$ cat src/rtl/hog_pack_pkg.sv
// rtl/hog_pack_pkg.sv - shared types, defaults and helpers for the HOG feature packer
package hog_pack_pkg;

    localparam int FEA_I_DEF = 4;
    localparam int FEA_F_DEF = 8;

    // Feature width from integer and fractional bit counts
    function automatic int fea_w(input int fea_i, input int fea_f);
        return fea_i + fea_f;
    endfunction

    typedef logic [FEA_I_DEF+FEA_F_DEF-1:0] fea_t;

    typedef enum logic {ST_EMPTY, ST_FILL} pack_st_e;

endpackage

$ cat src/rtl/hog_fea_packer_if.sv
// rtl/hog_fea_packer_if.sv - feature input and packed-word stream bundle (o_last with HOG_FEA_PACK_LAST_EN)
interface hog_fea_packer_if #(
    parameter int FEA_W = 12,
    parameter int LANES = 4,
    parameter int LVL_W = 4
);
    logic [FEA_W-1:0]       i_fea;
    logic                   i_valid;
    logic                   i_flush;
    logic [FEA_W*LANES-1:0] o_data;
    logic                   o_valid;
    logic                   i_ready;
    logic [LVL_W-1:0]       o_level;
    logic                   o_ovf;
`ifdef HOG_FEA_PACK_LAST_EN
    logic                   o_last;
`endif

    // Packer side
    modport master (
`ifdef HOG_FEA_PACK_LAST_EN
        output o_last,
`endif
        input  i_fea, i_valid, i_flush, i_ready,
        output o_data, o_valid, o_level, o_ovf
    );

    // Feature source / word consumer side
    modport slave (
`ifdef HOG_FEA_PACK_LAST_EN
        input  o_last,
`endif
        output i_fea, i_valid, i_flush, i_ready,
        input  o_data, o_valid, o_level, o_ovf
    );

endinterface

$ cat src/rtl/hog_sync_fifo.sv
// rtl/hog_sync_fifo.sv - first-word-fall-through synchronous FIFO with level counter
module hog_sync_fifo #(
    parameter int  WIDTH = 8,
    parameter int  DEPTH = 8,
    localparam int PTR_W = $clog2(DEPTH),
    localparam int LVL_W = $clog2(DEPTH + 1)
) (
    input  logic             clk,
    input  logic             rst,
    input  logic             push,
    input  logic [WIDTH-1:0] din,
    input  logic             pop,
    output logic [WIDTH-1:0] dout,
    output logic [LVL_W-1:0] level,
    output logic             full,
    output logic             empty
);
    logic [WIDTH-1:0] mem [DEPTH];
    logic [PTR_W-1:0] wr_ptr;
    logic [PTR_W-1:0] rd_ptr;
    logic             pop_ok;
    logic             push_ok;

    assign empty   = (level == '0);
    assign full    = (level == LVL_W'(DEPTH));
    assign pop_ok  = pop && !empty;
    // A pop in the same cycle frees the slot a full-FIFO push needs
    assign push_ok = push && (!full || pop_ok);
    assign dout    = mem[rd_ptr];

    // Storage, pointers and level; storage cleared so the head is never X
    always_ff @(posedge clk) begin
        if (rst) begin
            for (int i = 0; i < DEPTH; i++) mem[i] <= '0;
            wr_ptr <= '0;
            rd_ptr <= '0;
            level  <= '0;
        end else begin
            if (push_ok) begin
                mem[wr_ptr] <= din;
                wr_ptr      <= wr_ptr + 1'b1;
            end
            if (pop_ok) rd_ptr <= rd_ptr + 1'b1;
            case ({push_ok, pop_ok})
                2'b10:   level <= level + 1'b1;
                2'b01:   level <= level - 1'b1;
                default: level <= level;
            endcase
        end
    end

endmodule

$ cat src/rtl/hog_fea_packer.sv
// rtl/hog_fea_packer.sv - packs single-lane HOG features into LANES-wide FIFO-buffered words (option HOG_FEA_PACK_LAST_EN)
module hog_fea_packer
    import hog_pack_pkg::*;
#(
    parameter int  FEA_I = FEA_I_DEF,
    parameter int  FEA_F = FEA_F_DEF,
    parameter int  LANES = 4,
    parameter int  DEPTH = 8,
    localparam int FEA_W = fea_w(FEA_I, FEA_F),
    localparam int LVL_W = $clog2(DEPTH + 1)
) (
    input  logic              clk,
    input  logic              rst,
    hog_fea_packer_if.master  bus
);
    localparam int CNT_W  = $clog2(LANES);
    localparam int WORD_W = FEA_W * LANES;
`ifdef HOG_FEA_PACK_LAST_EN
    localparam int FIFO_W = WORD_W + 1;
`else
    localparam int FIFO_W = WORD_W;
`endif

    pack_st_e          state_q, state_d;
    logic [CNT_W-1:0]  lane_cnt_q;
    logic [WORD_W-1:0] acc_q;
    logic [WORD_W-1:0] word_d;
    logic              complete;
    logic              push;
    logic              pop;
    logic              fifo_full;
    logic              fifo_empty;
    logic [FIFO_W-1:0] fifo_din;
    logic [FIFO_W-1:0] fifo_dout;
    logic              ovf_q;

    // Word as it stands after this cycle's feature, plus push decision
    always_comb begin
        word_d = acc_q;
        if (bus.i_valid) word_d[lane_cnt_q*FEA_W +: FEA_W] = bus.i_fea;
        complete = bus.i_valid && (lane_cnt_q == CNT_W'(LANES - 1));
        push     = complete || (bus.i_flush && (state_q == ST_FILL || bus.i_valid));
    end

    // Accumulator next state: any push returns to EMPTY
    always_comb begin
        state_d = state_q;
        case (state_q)
            ST_EMPTY: if (bus.i_valid && !push) state_d = ST_FILL;
            ST_FILL:  if (push)                 state_d = ST_EMPTY;
            default:  state_d = ST_EMPTY;
        endcase
    end

    // Accumulator state, lane counter and partial word; unfilled lanes stay zero
    always_ff @(posedge clk) begin
        if (rst) begin
            state_q    <= ST_EMPTY;
            lane_cnt_q <= '0;
            acc_q      <= '0;
        end else begin
            state_q <= state_d;
            if (push) begin
                lane_cnt_q <= '0;
                acc_q      <= '0;
            end else if (bus.i_valid) begin
                lane_cnt_q <= lane_cnt_q + 1'b1;
                acc_q      <= word_d;
            end
        end
    end

    // Sticky overflow: a word arrived with the FIFO full and no pop to make room
    always_ff @(posedge clk) begin
        if (rst)                               ovf_q <= 1'b0;
        else if (push && fifo_full && !pop)    ovf_q <= 1'b1;
    end

    assign pop = !fifo_empty && bus.i_ready;

`ifdef HOG_FEA_PACK_LAST_EN
    assign fifo_din   = {bus.i_flush, word_d};
    assign bus.o_last = fifo_dout[WORD_W];
`else
    assign fifo_din   = word_d;
`endif

    hog_sync_fifo #(
        .WIDTH (FIFO_W),
        .DEPTH (DEPTH)
    ) u_fifo (
        .clk   (clk),
        .rst   (rst),
        .push  (push),
        .din   (fifo_din),
        .pop   (pop),
        .dout  (fifo_dout),
        .level (bus.o_level),
        .full  (fifo_full),
        .empty (fifo_empty)
    );

    assign bus.o_data  = fifo_dout[WORD_W-1:0];
    assign bus.o_valid = !fifo_empty;
    assign bus.o_ovf   = ovf_q;

endmodule

$ cat src/flat_wrapper.sv
// flat-port wrapper written by rule: the top's interface ports become plain ports
module hog_fea_packer_flat import hog_pack_pkg::*;
#(
    parameter int  FEA_I = FEA_I_DEF,
    parameter int  FEA_F = FEA_F_DEF,
    parameter int  LANES = 4,
    parameter int  DEPTH = 8,
    localparam int FEA_W = fea_w(FEA_I, FEA_F),
    localparam int LVL_W = $clog2(DEPTH + 1)
)
  (clk, rst, bus_i_fea, bus_i_valid, bus_i_flush, bus_i_ready, bus_o_data, bus_o_valid, bus_o_level, bus_o_ovf);
  hog_fea_packer_if #(.LANES(LANES)) bus_i ();
  input  logic clk;
  input  logic rst;
  input wire logic [$bits(bus_i.i_fea)-1:0] bus_i_fea;
  input wire logic [$bits(bus_i.i_valid)-1:0] bus_i_valid;
  input wire logic [$bits(bus_i.i_flush)-1:0] bus_i_flush;
  input wire logic [$bits(bus_i.i_ready)-1:0] bus_i_ready;
  output wire logic [$bits(bus_i.o_data)-1:0] bus_o_data;
  output wire logic [$bits(bus_i.o_valid)-1:0] bus_o_valid;
  output wire logic [$bits(bus_i.o_level)-1:0] bus_o_level;
  output wire logic [$bits(bus_i.o_ovf)-1:0] bus_o_ovf;
  assign bus_i.i_fea = bus_i_fea;
  assign bus_i.i_valid = bus_i_valid;
  assign bus_i.i_flush = bus_i_flush;
  assign bus_i.i_ready = bus_i_ready;
  assign bus_o_data = bus_i.o_data;
  assign bus_o_valid = bus_i.o_valid;
  assign bus_o_level = bus_i.o_level;
  assign bus_o_ovf = bus_i.o_ovf;
  hog_fea_packer #(.FEA_I(FEA_I), .FEA_F(FEA_F), .LANES(LANES), .DEPTH(DEPTH)) u_core (.clk(clk), .rst(rst), .bus(bus_i));
endmodule
$ cat config.mk
export PLATFORM = ihp-sg13g2
export DESIGN_NAME = hog_fea_packer_flat
export DESIGN_NICKNAME = d
export VERILOG_FILES = /design/src/rtl/hog_pack_pkg.sv /design/src/rtl/hog_fea_packer_if.sv /design/src/rtl/hog_sync_fifo.sv /design/src/rtl/hog_fea_packer.sv /design/src/flat_wrapper.sv
export SDC_FILE = /design/constraint.sdc
export NUM_CORES = 1
export LEC_CHECK = 0
export BUFFER_PORTS_ARGS = -buffer_cell sg13g2_buf_2
export CAP_MARGIN = 20
export CORE_ASPECT_RATIO = 0.8
export CORE_MARGIN = 17
export CORE_UTILIZATION = 67
export CTS_BUF_LIST = sg13g2_buf_4 sg13g2_buf_8
export DETAILED_ROUTE_END_ITERATION = 12
export PLACE_DENSITY_LB_ADDON = 0.15
export SLEW_MARGIN = 40
export SYNTH_ARGS = -nofsm -noshare
export SYNTH_HDL_FRONTEND = slang
export SYNTH_SLANG_ARGS = --single-unit
$ cat constraint.sdc
create_clock -name clk -period 4.28 [get_ports clk]
set_clock_uncertainty 0.15 [all_clocks]
set_input_delay 0.214 -clock clk [delete_from_list [all_inputs] [get_ports clk]]
set_output_delay 0.214 -clock clk [all_outputs]
set_load 0.02 [all_outputs]
==> results.md, run 1 <==
- The run finished, with violations left.
- The final reports fail on max-fanout violations.
- The number of levels in the clock H-tree is 4.
- The flip-flop and latch area is 22,000 µm².
- The total length of routed wires is 73.3 mm.
- After detailed routing, the number of remaining DRC violations is 0.
- For the pin with the worst max-slew slack, the measured transition is slightly below 600 ps.
- The count of clock tree sinks is about 450.
- The signal on the critical path passes through buf_1 -> buf_1 -> buf_1 -> mux4_1 -> mux2_1 -> buf_2.
- The reported max-cap violation count is 0.
- Measured against its own limit, the worst slew margin works out to 76.5%.
- Power spread over the standard cell area amounts to 192 nW/µm².
- Row generation in the floorplan step produced between 50 and 60 rows.
- Along the worst path, the maximum fanout reaches 8.
- TritonCTS built the clock tree.
- The finished layout holds ~2,400 standard cells, fillers aside.
- Setup repair after global routing left no endpoint under its margin.
- The pre-antenna-repair detailed-routing pass consisted of 5 iterations.
- Dividing the detail-routed via count by the number of cells gives between 5 and 6.
- The initial core utilization is 68.1%.
- The number of top-level pins is a little over 70.
- The data required time of the worst path is a little under 4000 ps.
- VDD sags by at most about 2.8 mV.
- The dominant synthesized flop cell is dfrbpq_1.
- The final global-route overflow total is 0.
- The post-route netlist has approximately 6.4% of its cells at a drive strength greater than 1.
- Dividing the detail-routed wire length by the instance count gives around 30 µm.
- The worst register-to-register path has a depth of 7.
- The total setup violations reported at the end of the flow is 0.
- CTS placed an instance of buf_8 at the clock tree root.
- The number of DRC markers in iteration 0 is about 640.
- After detailed routing, the wire length on Metal2 is 39.6 mm.
- The shortest period the worst path allows is approximately 2700 ps.
- The via count of the routed design is about 14,000.
- The path class of the tightest hold or removal check is primary input to register.
- The horizontal die dimension is approximately 310 µm.
- The fraction of the yosys area taken by sequential cells is between 50% and 60%.
- After clock tree synthesis, the clock-pin slew on the worst setup and hold paths is about 30 ps.
- The area of the multi-input gates is ~17,000 µm².
- The worst-case clock buffer depth is 3.
- The beginning of the worst register-to-register path is u_core.lane_cnt_q[0]$_SDFFE_PP0P_.
- The die height is between 200 and 300 µm.
- After floorplanning, the core was sized to cover 60,800 µm².
- The routability congestion estimate is around 0.45.
- In this run the static leakage power is between 1000 and 1500 nW.
- During placement, the flow inserted port buffers numbering 70.
- The number of inserted diodes is 0.
- Fill cells in the final layout number 2,438.
- The placed wire-length estimate is between 50 and 60 mm.
- The number of antenna violations at the first check in global routing is 0.
- The worst setup path is of the register to output pin kind.
- For the worst setup path, the data arrival time is around 2300 ps.
- The overall die area is around 80,000 µm².
- Summing all placed instances gives a cell area of approximately 45,000 µm².
- The count of final max-slew check failures was 0.
- Hold is met by between 50 and 60 ps.
- The post-route clock period utilization is between 60 and 70%.
- The total length of routed Metal3 wires is roughly 32 mm.
- The kind of end point of the critical path is an output pin.
- The worst setup slack for register-to-register paths is between 1500 and 2000 ps.
- The post-synthesis cell type count is 31.
- In this run the number of cells on the critical path is 6.
- The synthesized design spends more area on one cell type than any other, namely dfrbpq_1.
- The inserted tap cell count is 0.
- The setup fix buffers added after clock tree synthesis is 0.
- The first global-routing pass estimated about 110 mm of wire.
- For this run, the top clock speed supported by timing is roughly 370 MHz.
- Ranked by total cell area, the synthesized netlist is headed by dfrbpq_1, mux2_1, mux4_1, nor2b_1, buf_1.
- The critical path's slowest cell is buf_1.
- Dividing the synthesized area by the synthesized cell count gives around 23 µm².
- The cell family contributing the most delay on the critical path is buffers and inverters.
- The Metal4 wire length is ~1.3 mm.
- The hold violation count in the final report is 0.
- The overall track demand over capacity in global routing is a little under an eighth.
- The destination of the critical timing path is bus_o_data[45].
- The count of buffer and inverter cells on the critical path is 4.
- For this run, the share of the core covered by cells in the final layout is between 70 and 80%.
- The residual antenna-violating net count after detailed routing is 0.
- The largest incremental delay on the critical path is ~420 ps.
- The via count of the first global-routing pass was 15,600.
- Counting the buffers created by CTS gives 74.
- The max-fanout violation count was 1.
- The latest clock arrival within the worst-skew pair is 330 ps.
- The final non-filler cell area is ~47,000 µm².
- Setup total negative slack on the finished layout was measured at 0 ps.
- The endpoint of the worst register-to-register path is u_core.u_fifo.mem[7][11]$_SDFFCE_PN0P_.
- In this run the biggest area consumer among cell types represents 53.1% of the synthesized area.
- The area growth from synthesis to final layout is 12.4%.
- Entering global routing, the biggest net connects 17 pins.
- The post-synth design cell area is a little over 40,000 µm².
- Counting stages on the worst path, the most repeated cell is buf_1.
- Synthesis produced ~1,800 cells.
- The total of warnings raised by yosys is 1.
- The worst setup path is launched from a register.
- The net count of the finished layout is roughly 2,400.
- After clock tree synthesis, the repair step resized 0 gates.
- After synthesis the netlist holds a flip-flop and latch count of ~450.
- Counting tap cells, the placed design contains a total of 2,338 instances.
==> final cells by class <==
class	count	area share (%)
tie cells	449	7.00
clock buffers	81	4.10
multi-input cells	1098	36.1
flip-flops and latches	449	47.3
inverters	37	0.433
repair buffers	306	5.07
clock inverters	2	0.0507
==> flip-flops by register name, indices dropped and copies added, names as in the netlist, named ones only <==
signal,flops
u_core.acc_q,48
u_core.bus.o_ovf,1
u_core.lane_cnt_q,2
u_core.state_q,1
u_core.u_fifo.level,4
u_core.u_fifo.mem,384
u_core.u_fifo.rd_ptr,3
u_core.u_fifo.wr_ptr,3
==> cell usage after synthesis (3+ instances only) <==
library cell    n
buf_8          13
a21o_1         13
a21oi_1        20
nand3b_1        4
buf_2          40
buf_16         12
and2_1          3
nand2_1         4
buf_4          24
mux4_1         96
nand2b_1       17
nand3_1        42
inv_1          37
xor2_1          3
mux2_1        436
dfrbpq_1      449
nor2_1         17
a221oi_1        3
a22oi_1         3
o21ai_1        37
buf_1         119
nor2b_1       389
==> metal layers <==
layer	GRT usage, %	part of all wire (%)
Metal4	0.166	1.7
Metal2	29.4	54
Metal5	0	0.16
Metal3	19.2	44
==> what timing repair did <==
item | CTS | global route
hold buffers | 1 | 0
setup endpoints to repair | 0 | 0
endpoints found under the hold margin | 3 | 0
==> per-stage QoR <==
stage          total power, W  setup slack, ps
6_report              0.00892             1610
3_5_place_dp          0.00650             1700
4_1_cts               0.00891             1550
3_3_place_gp          0.00649             1800
5_1_grt               0.00912             1440
2_1_floorplan         0.00634             2790
==> cell families (layout without fill, tap and decap cells) <==
logic type | after synthesis | after routing | share of synthesized area [%]
AOI/OAI and AO/OA | 76 | 76 | 1.83
other | 1 | 449 | 0.0175
buffers and inverters | 245 | 426 | 6.34
xor gates and xnor gates | 5 | 5 | 0.175
and+or+nand+nor | 485 | 485 | 10.6
DFF | 449 | 449 | 53.1
muxes | 532 | 532 | 27.9
==> tightest hold or removal path, delay by kind of cell <==
family | cells | cell delay, ps
and+or+nand+nor | 1 | 60
buffers and inverters | 2 | 230
==> worst min path at each step <==
stage                                            from                                      to  slack, ps  depth (start not counted)
5_1_grt                                           rst    u_core.u_fifo.wr_ptr[1]$_SDFFE_PP0P_         30                          3
3_3_place_gp   u_core.u_fifo.mem[3][29]$_SDFFCE_PN0P_  u_core.u_fifo.mem[3][29]$_SDFFCE_PN0P_        140                          2
4_1_cts                                           rst    u_core.u_fifo.wr_ptr[1]$_SDFFE_PP0P_         20                          3
2_1_floorplan               u_core.state_q$_SDFF_PP0_               u_core.state_q$_SDFF_PP0_        130                          2
6_report                                          rst    u_core.u_fifo.wr_ptr[1]$_SDFFE_PP0P_         50                          3
3_5_place_dp   u_core.u_fifo.mem[3][33]$_SDFFCE_PN0P_  u_core.u_fifo.mem[3][33]$_SDFFCE_PN0P_        140                          2
==> report_power, final <==
group	total, W	internal, W	switching, W
clock	0.00246	0.00140	0.00106
sequential	0.00576	0.00573	0.0000274
combinational	0.000698	0.000324	0.000374
==> placed cells by master (no fill, tap or decap) <==
cell / netlist / layout
buf_1: 119 / 234
xnor2_1: 2 / 2
nand3_1: 42 / 42
nor3_2: 1 / 1
and2_1: 3 / 3
nor2_1: 17 / 17
or2_1: 2 / 2
mux4_1: 96 / 96
a21oi_1: 20 / 20
tiehi: 1 / 449
nand2_1: 4 / 4
a221oi_1: 3 / 3
mux2_1: 436 / 436
and4_1: 1 / 1
inv_8: 0 / 1
nand4_1: 2 / 2
buf_2: 40 / 71
a21o_1: 13 / 13
or4_1: 1 / 1
nand3b_1: 4 / 4
and3_1: 1 / 1
inv_1: 37 / 38
nand2b_1: 17 / 17
o21ai_1: 37 / 37
xor2_1: 3 / 3
nor4_1: 1 / 1
dfrbpq_1: 449 / 449
dlygate4sd3_1: 0 / 1
a22oi_1: 3 / 3
nor2b_1: 389 / 389
buf_8: 13 / 81
(Power assumes the default switching activity.)
==> inputs of run 2 (changes only) <==
- ABC_AREA: unset -> 1
- CORE_UTILIZATION: 67 -> 62
- clock period: 4.28 -> 2.5 ns (I/O delays scaled with it)
==> results.md, run 2 <==
- Detailed routing placed a total of around 39 mm of wire on Metal3.
- The largest register by flop count is u_core.u_fifo.mem.
- The beginning of the worst register-to-register path is u_core.lane_cnt_q[0]$_SDFFE_PP0P_.
- In this run the tool buffered the top-level ports with 70 buffer cells.
- The kind of path behind the tightest hold check is primary input to register.
- The dominant synthesized flop cell is dfrbpq_1.
- The shortest period the worst path allows is between 2000 and 2500 ps.
- The die covers a little over 80,000 µm².
- Yosys instantiated no cell more often than o21ai_1.
- The final global-route overflow total is 0.
- Of the total synthesized cell area, the portion taken by AND, OR, NAND and NOR gates is 14.0%.
- The total core area is between 60,000 and 70,000 µm².
- After detailed routing, the number of remaining DRC violations is 0.
- The initial utilization of the core area, before any placement, comes to between 60% and 70%.
- The number of fill cells is slightly above 3,000.
- The count of final max-slew check failures is 0.
- The number of top-level pins is 71.
- The flip-flop and latch count after synthesis is ~450.
- The first-pass iteration count of the detailed router is 5.
- The largest registers in the layout are u_core.u_fifo.mem (384), u_core.acc_q (48), u_core.u_fifo.level (4).
- The residual antenna-violating net count after detailed routing is 0.
- The fraction of the yosys area taken by sequential cells is ~55%.
- The power density of the placed cells is between 300 and 400 nW/µm².
- The hold path depth is 5.
- The routability congestion estimate is just under 0.5.
- The number of gates given a new drive strength after cts is 0.
- The setup check on the worst reg-to-reg path leaves a slack of between 400 and 500 ps.
- The relative slew slack is between 80% and 90%.
- Post-CTS timing repair inserted 0 buffers for setup.
- Counting the buffers created by CTS gives 74.
- The die height is between 200 and 300 µm.
- The largest total area in the synthesized netlist belongs to dfrbpq_1.
- The global-route wire length before repair is ~130 mm.
- The reported max-cap violation count is 0.
- The worst-case clock buffer depth is 3.
- The site row count is between 50 and 60.
- The number of levels in the clock H-tree is 4.
- The hold violation count in the final report is 0.
- The final-layout setup total negative slack is 0 ps.
- The worst setup path is launched from a register.
- After detailed routing, the average wire length per cell comes to 25.9 µm.
- The critical path class is register to output pin.
- The total setup violations reported at the end of the flow is 0.
- After layout, the worst path uses 82.4% of the clock period.
- Ranked by total cell area, the synthesized netlist is headed by dfrbpq_1, o21ai_1, nand2_1, nand3_1, inv_1.
- The cell sitting at the root of the clock tree is a buf_8.
- Relative to the synthesized area, the layout overhead comes to 13.5%.
- The max-fanout violation count came to 1.
- The die is roughly 320 µm wide.
- The final reports fail on max-fanout violations.
- The share of the synthesized netlist area taken by xor and xnor gates is 0.0726%.
- The post-synthesis cell type count is 27.
- For this block, wires on Metal2 add up to 40.6 mm.
- During tapcell insertion the tool placed 0 well taps.
- The net count of the finished layout is between 3,000 and 4,000.
- After detailed routing, the total wire length is 82.6 mm.
- The largest fanout on the critical path is 8.
- The arrival time at the worst endpoint is between 1500 and 2000 ps.
- The top achievable clock speed is about 490 MHz.
- Clock-pin slew was measured on the worst setup and hold paths at about 30 ps.
- Setup repair after global routing left no endpoint under its margin.
- The analysis attributes to cell leakage a power of about 1300 nW.
- The number of DRC markers in iteration 0 is approximately 1,200.
- The post-synthesis cell count is approximately 2,500.
- The maximum number of pins on one net before global-route repair is 17.
- The overall track demand over capacity in global routing is 12.9%.
- Summing the areas of all compound-gate instances in the mapped netlist gives between 10% and 20% of the synthesized area.
- The number of cells on the worst reg-to-reg path is 12.
- The worst register-to-register path ends at u_core.u_fifo.mem[1][0]$_SDFFCE_PN0P_.
- The portion of synthesized area spent on multiplexers is 0%.
- Once detailed placement completed, the half-perimeter wirelength came to approximately 64 mm.
- The data required time of the worst path is roughly 2200 ps.
- After synthesis, the largest family of logic cells by area is compound AO/OA/AOI/OAI gates.
- 0 antenna diodes ended up in the layout.
- The routed design uses 3.40 mm of Metal4 wire.
- TritonCTS built the clock tree.
- In the routed layout, each cell is associated on average with a via count of a little under 6.
- In this run the cell area of the synthesized design comes to 40,000 µm².
- The register with the most flip-flops in the layout has approximately 380 of them.
- The latest clock arrival within the worst-skew pair is approximately 340 ps.
- On the final layout, the worst hold slack is ~46 ps.
- The number of buffers inserted by hold repair at cts is 2.
- A synthesized cell averages 16.0 µm².
- The total of warnings raised by yosys is 1.
- The post-route netlist has approximately 7.5% of its cells at a drive strength greater than 1.
- The library cells used most frequently in the layout, excluding fill and tap cells, are o21ai_1, dfrbpq_1, tiehi, nand2_1, inv_1.
- The via count of the first global-routing pass is approximately 19,000.
- By count the netlist is led by o21ai_1, dfrbpq_1, nand2_1.
- The commonest non-fill, non-tap cell in the layout is o21ai_1.
- The top cell type's share of synthesized area is between 50% and 60%.
- The clock net in this run drives a total of roughly 450 sinks.
- The startpoint of the tightest hold check path is bus_i_ready.
- The number of antenna violations at the first check in global routing was 0.
- The total power consumption of the routed design is between 0.015 and 0.02 W.
- The worst ir drop on vdd is 19.6 mV.
- The worst setup path is captured at an output pin.
- For the pin with the worst max-slew slack, the measured transition is slightly above 400 ps.
- The via count of the routed design is between 15,000 and 20,000.
- The run finished, with violations left.
run 2: kinds of logic after synthesis:
| logic type | count (synthesis) |
|---|---|
| AOI/OAI and AO/OA | 833 |
| other | 1 |
| and+or+nand+nor | 694 |
| buffers and inverters | 527 |
| DFF | 449 |
| xor gates and xnor gates | 2 |
run 2: routing by layer:
| layer | global-route usage, % | share of wire, % |
|---|---|---|
| Metal5 | 0 | 0.024 |
| Metal3 | 21.7 | 47 |
| Metal2 | 30.6 | 49 |
| Metal4 | 0.341 | 4.1 |
run 2: cell type report:
class	instances	area (µm²)	share of cell area [%]
clock buffers	81	1910	4.21
clock inverters	2	23.6	0.0520
inverters	299	1640	3.62
multi-input cells	1529	13600	29.9
flip-flops and latches	449	22000	48.5
tie cells	449	3260	7.18
repair buffers	377	2980	6.57
run 2: worst max path at each step:
stage,start,end,slack [ps],depth (start not counted)
2_1_floorplan,u_core.lane_cnt_q[0]$_SDFFE_PP0P_,u_core.u_fifo.mem[3][27]$_SDFFCE_PN0P_,1040,14
3_3_place_gp,u_core.lane_cnt_q[0]$_SDFFE_PP0P_,u_core.u_fifo.mem[6][43]$_SDFFCE_PN0P_,600,9
3_5_place_dp,u_core.lane_cnt_q[0]$_SDFFE_PP0P_,u_core.u_fifo.mem[6][47]$_SDFFCE_PN0P_,530,9
4_1_cts,register,bus_o_data[6],410,10
5_1_grt,register,bus_o_data[6],250,10
6_report,register,bus_o_data[6],440,10
run 2: through the flow:
step                      setup slack [ps]  std cells  util, %  instance area (µm²)
final                                  440       3186     71.8                45400
after global routing                   252       3186     71.8                45400
after CTS                              410       3186     71.8                45400
after detailed placement               527       3101     68.7                43400
after global placement                 602       3101     68.7                43400
after floorplan                       1040       2954        -                43200
run 2: critical path: stages (launching register included):
cell and delay (ps):
dfrbpq_1 200, buf_8 90, buf_4 140, buf_1 150, buf_1 180, buf_1 180, nand2_1 110, o21ai_1 60
a21oi_1 80, a22oi_1 140, buf_2 140
run 2: power breakdown:
part           total, W  switching (W)  internal, W
Clock           0.00424        0.00185      0.00239
Combinational   0.00128       0.000920     0.000364
Sequential      0.00987      0.0000483      0.00982
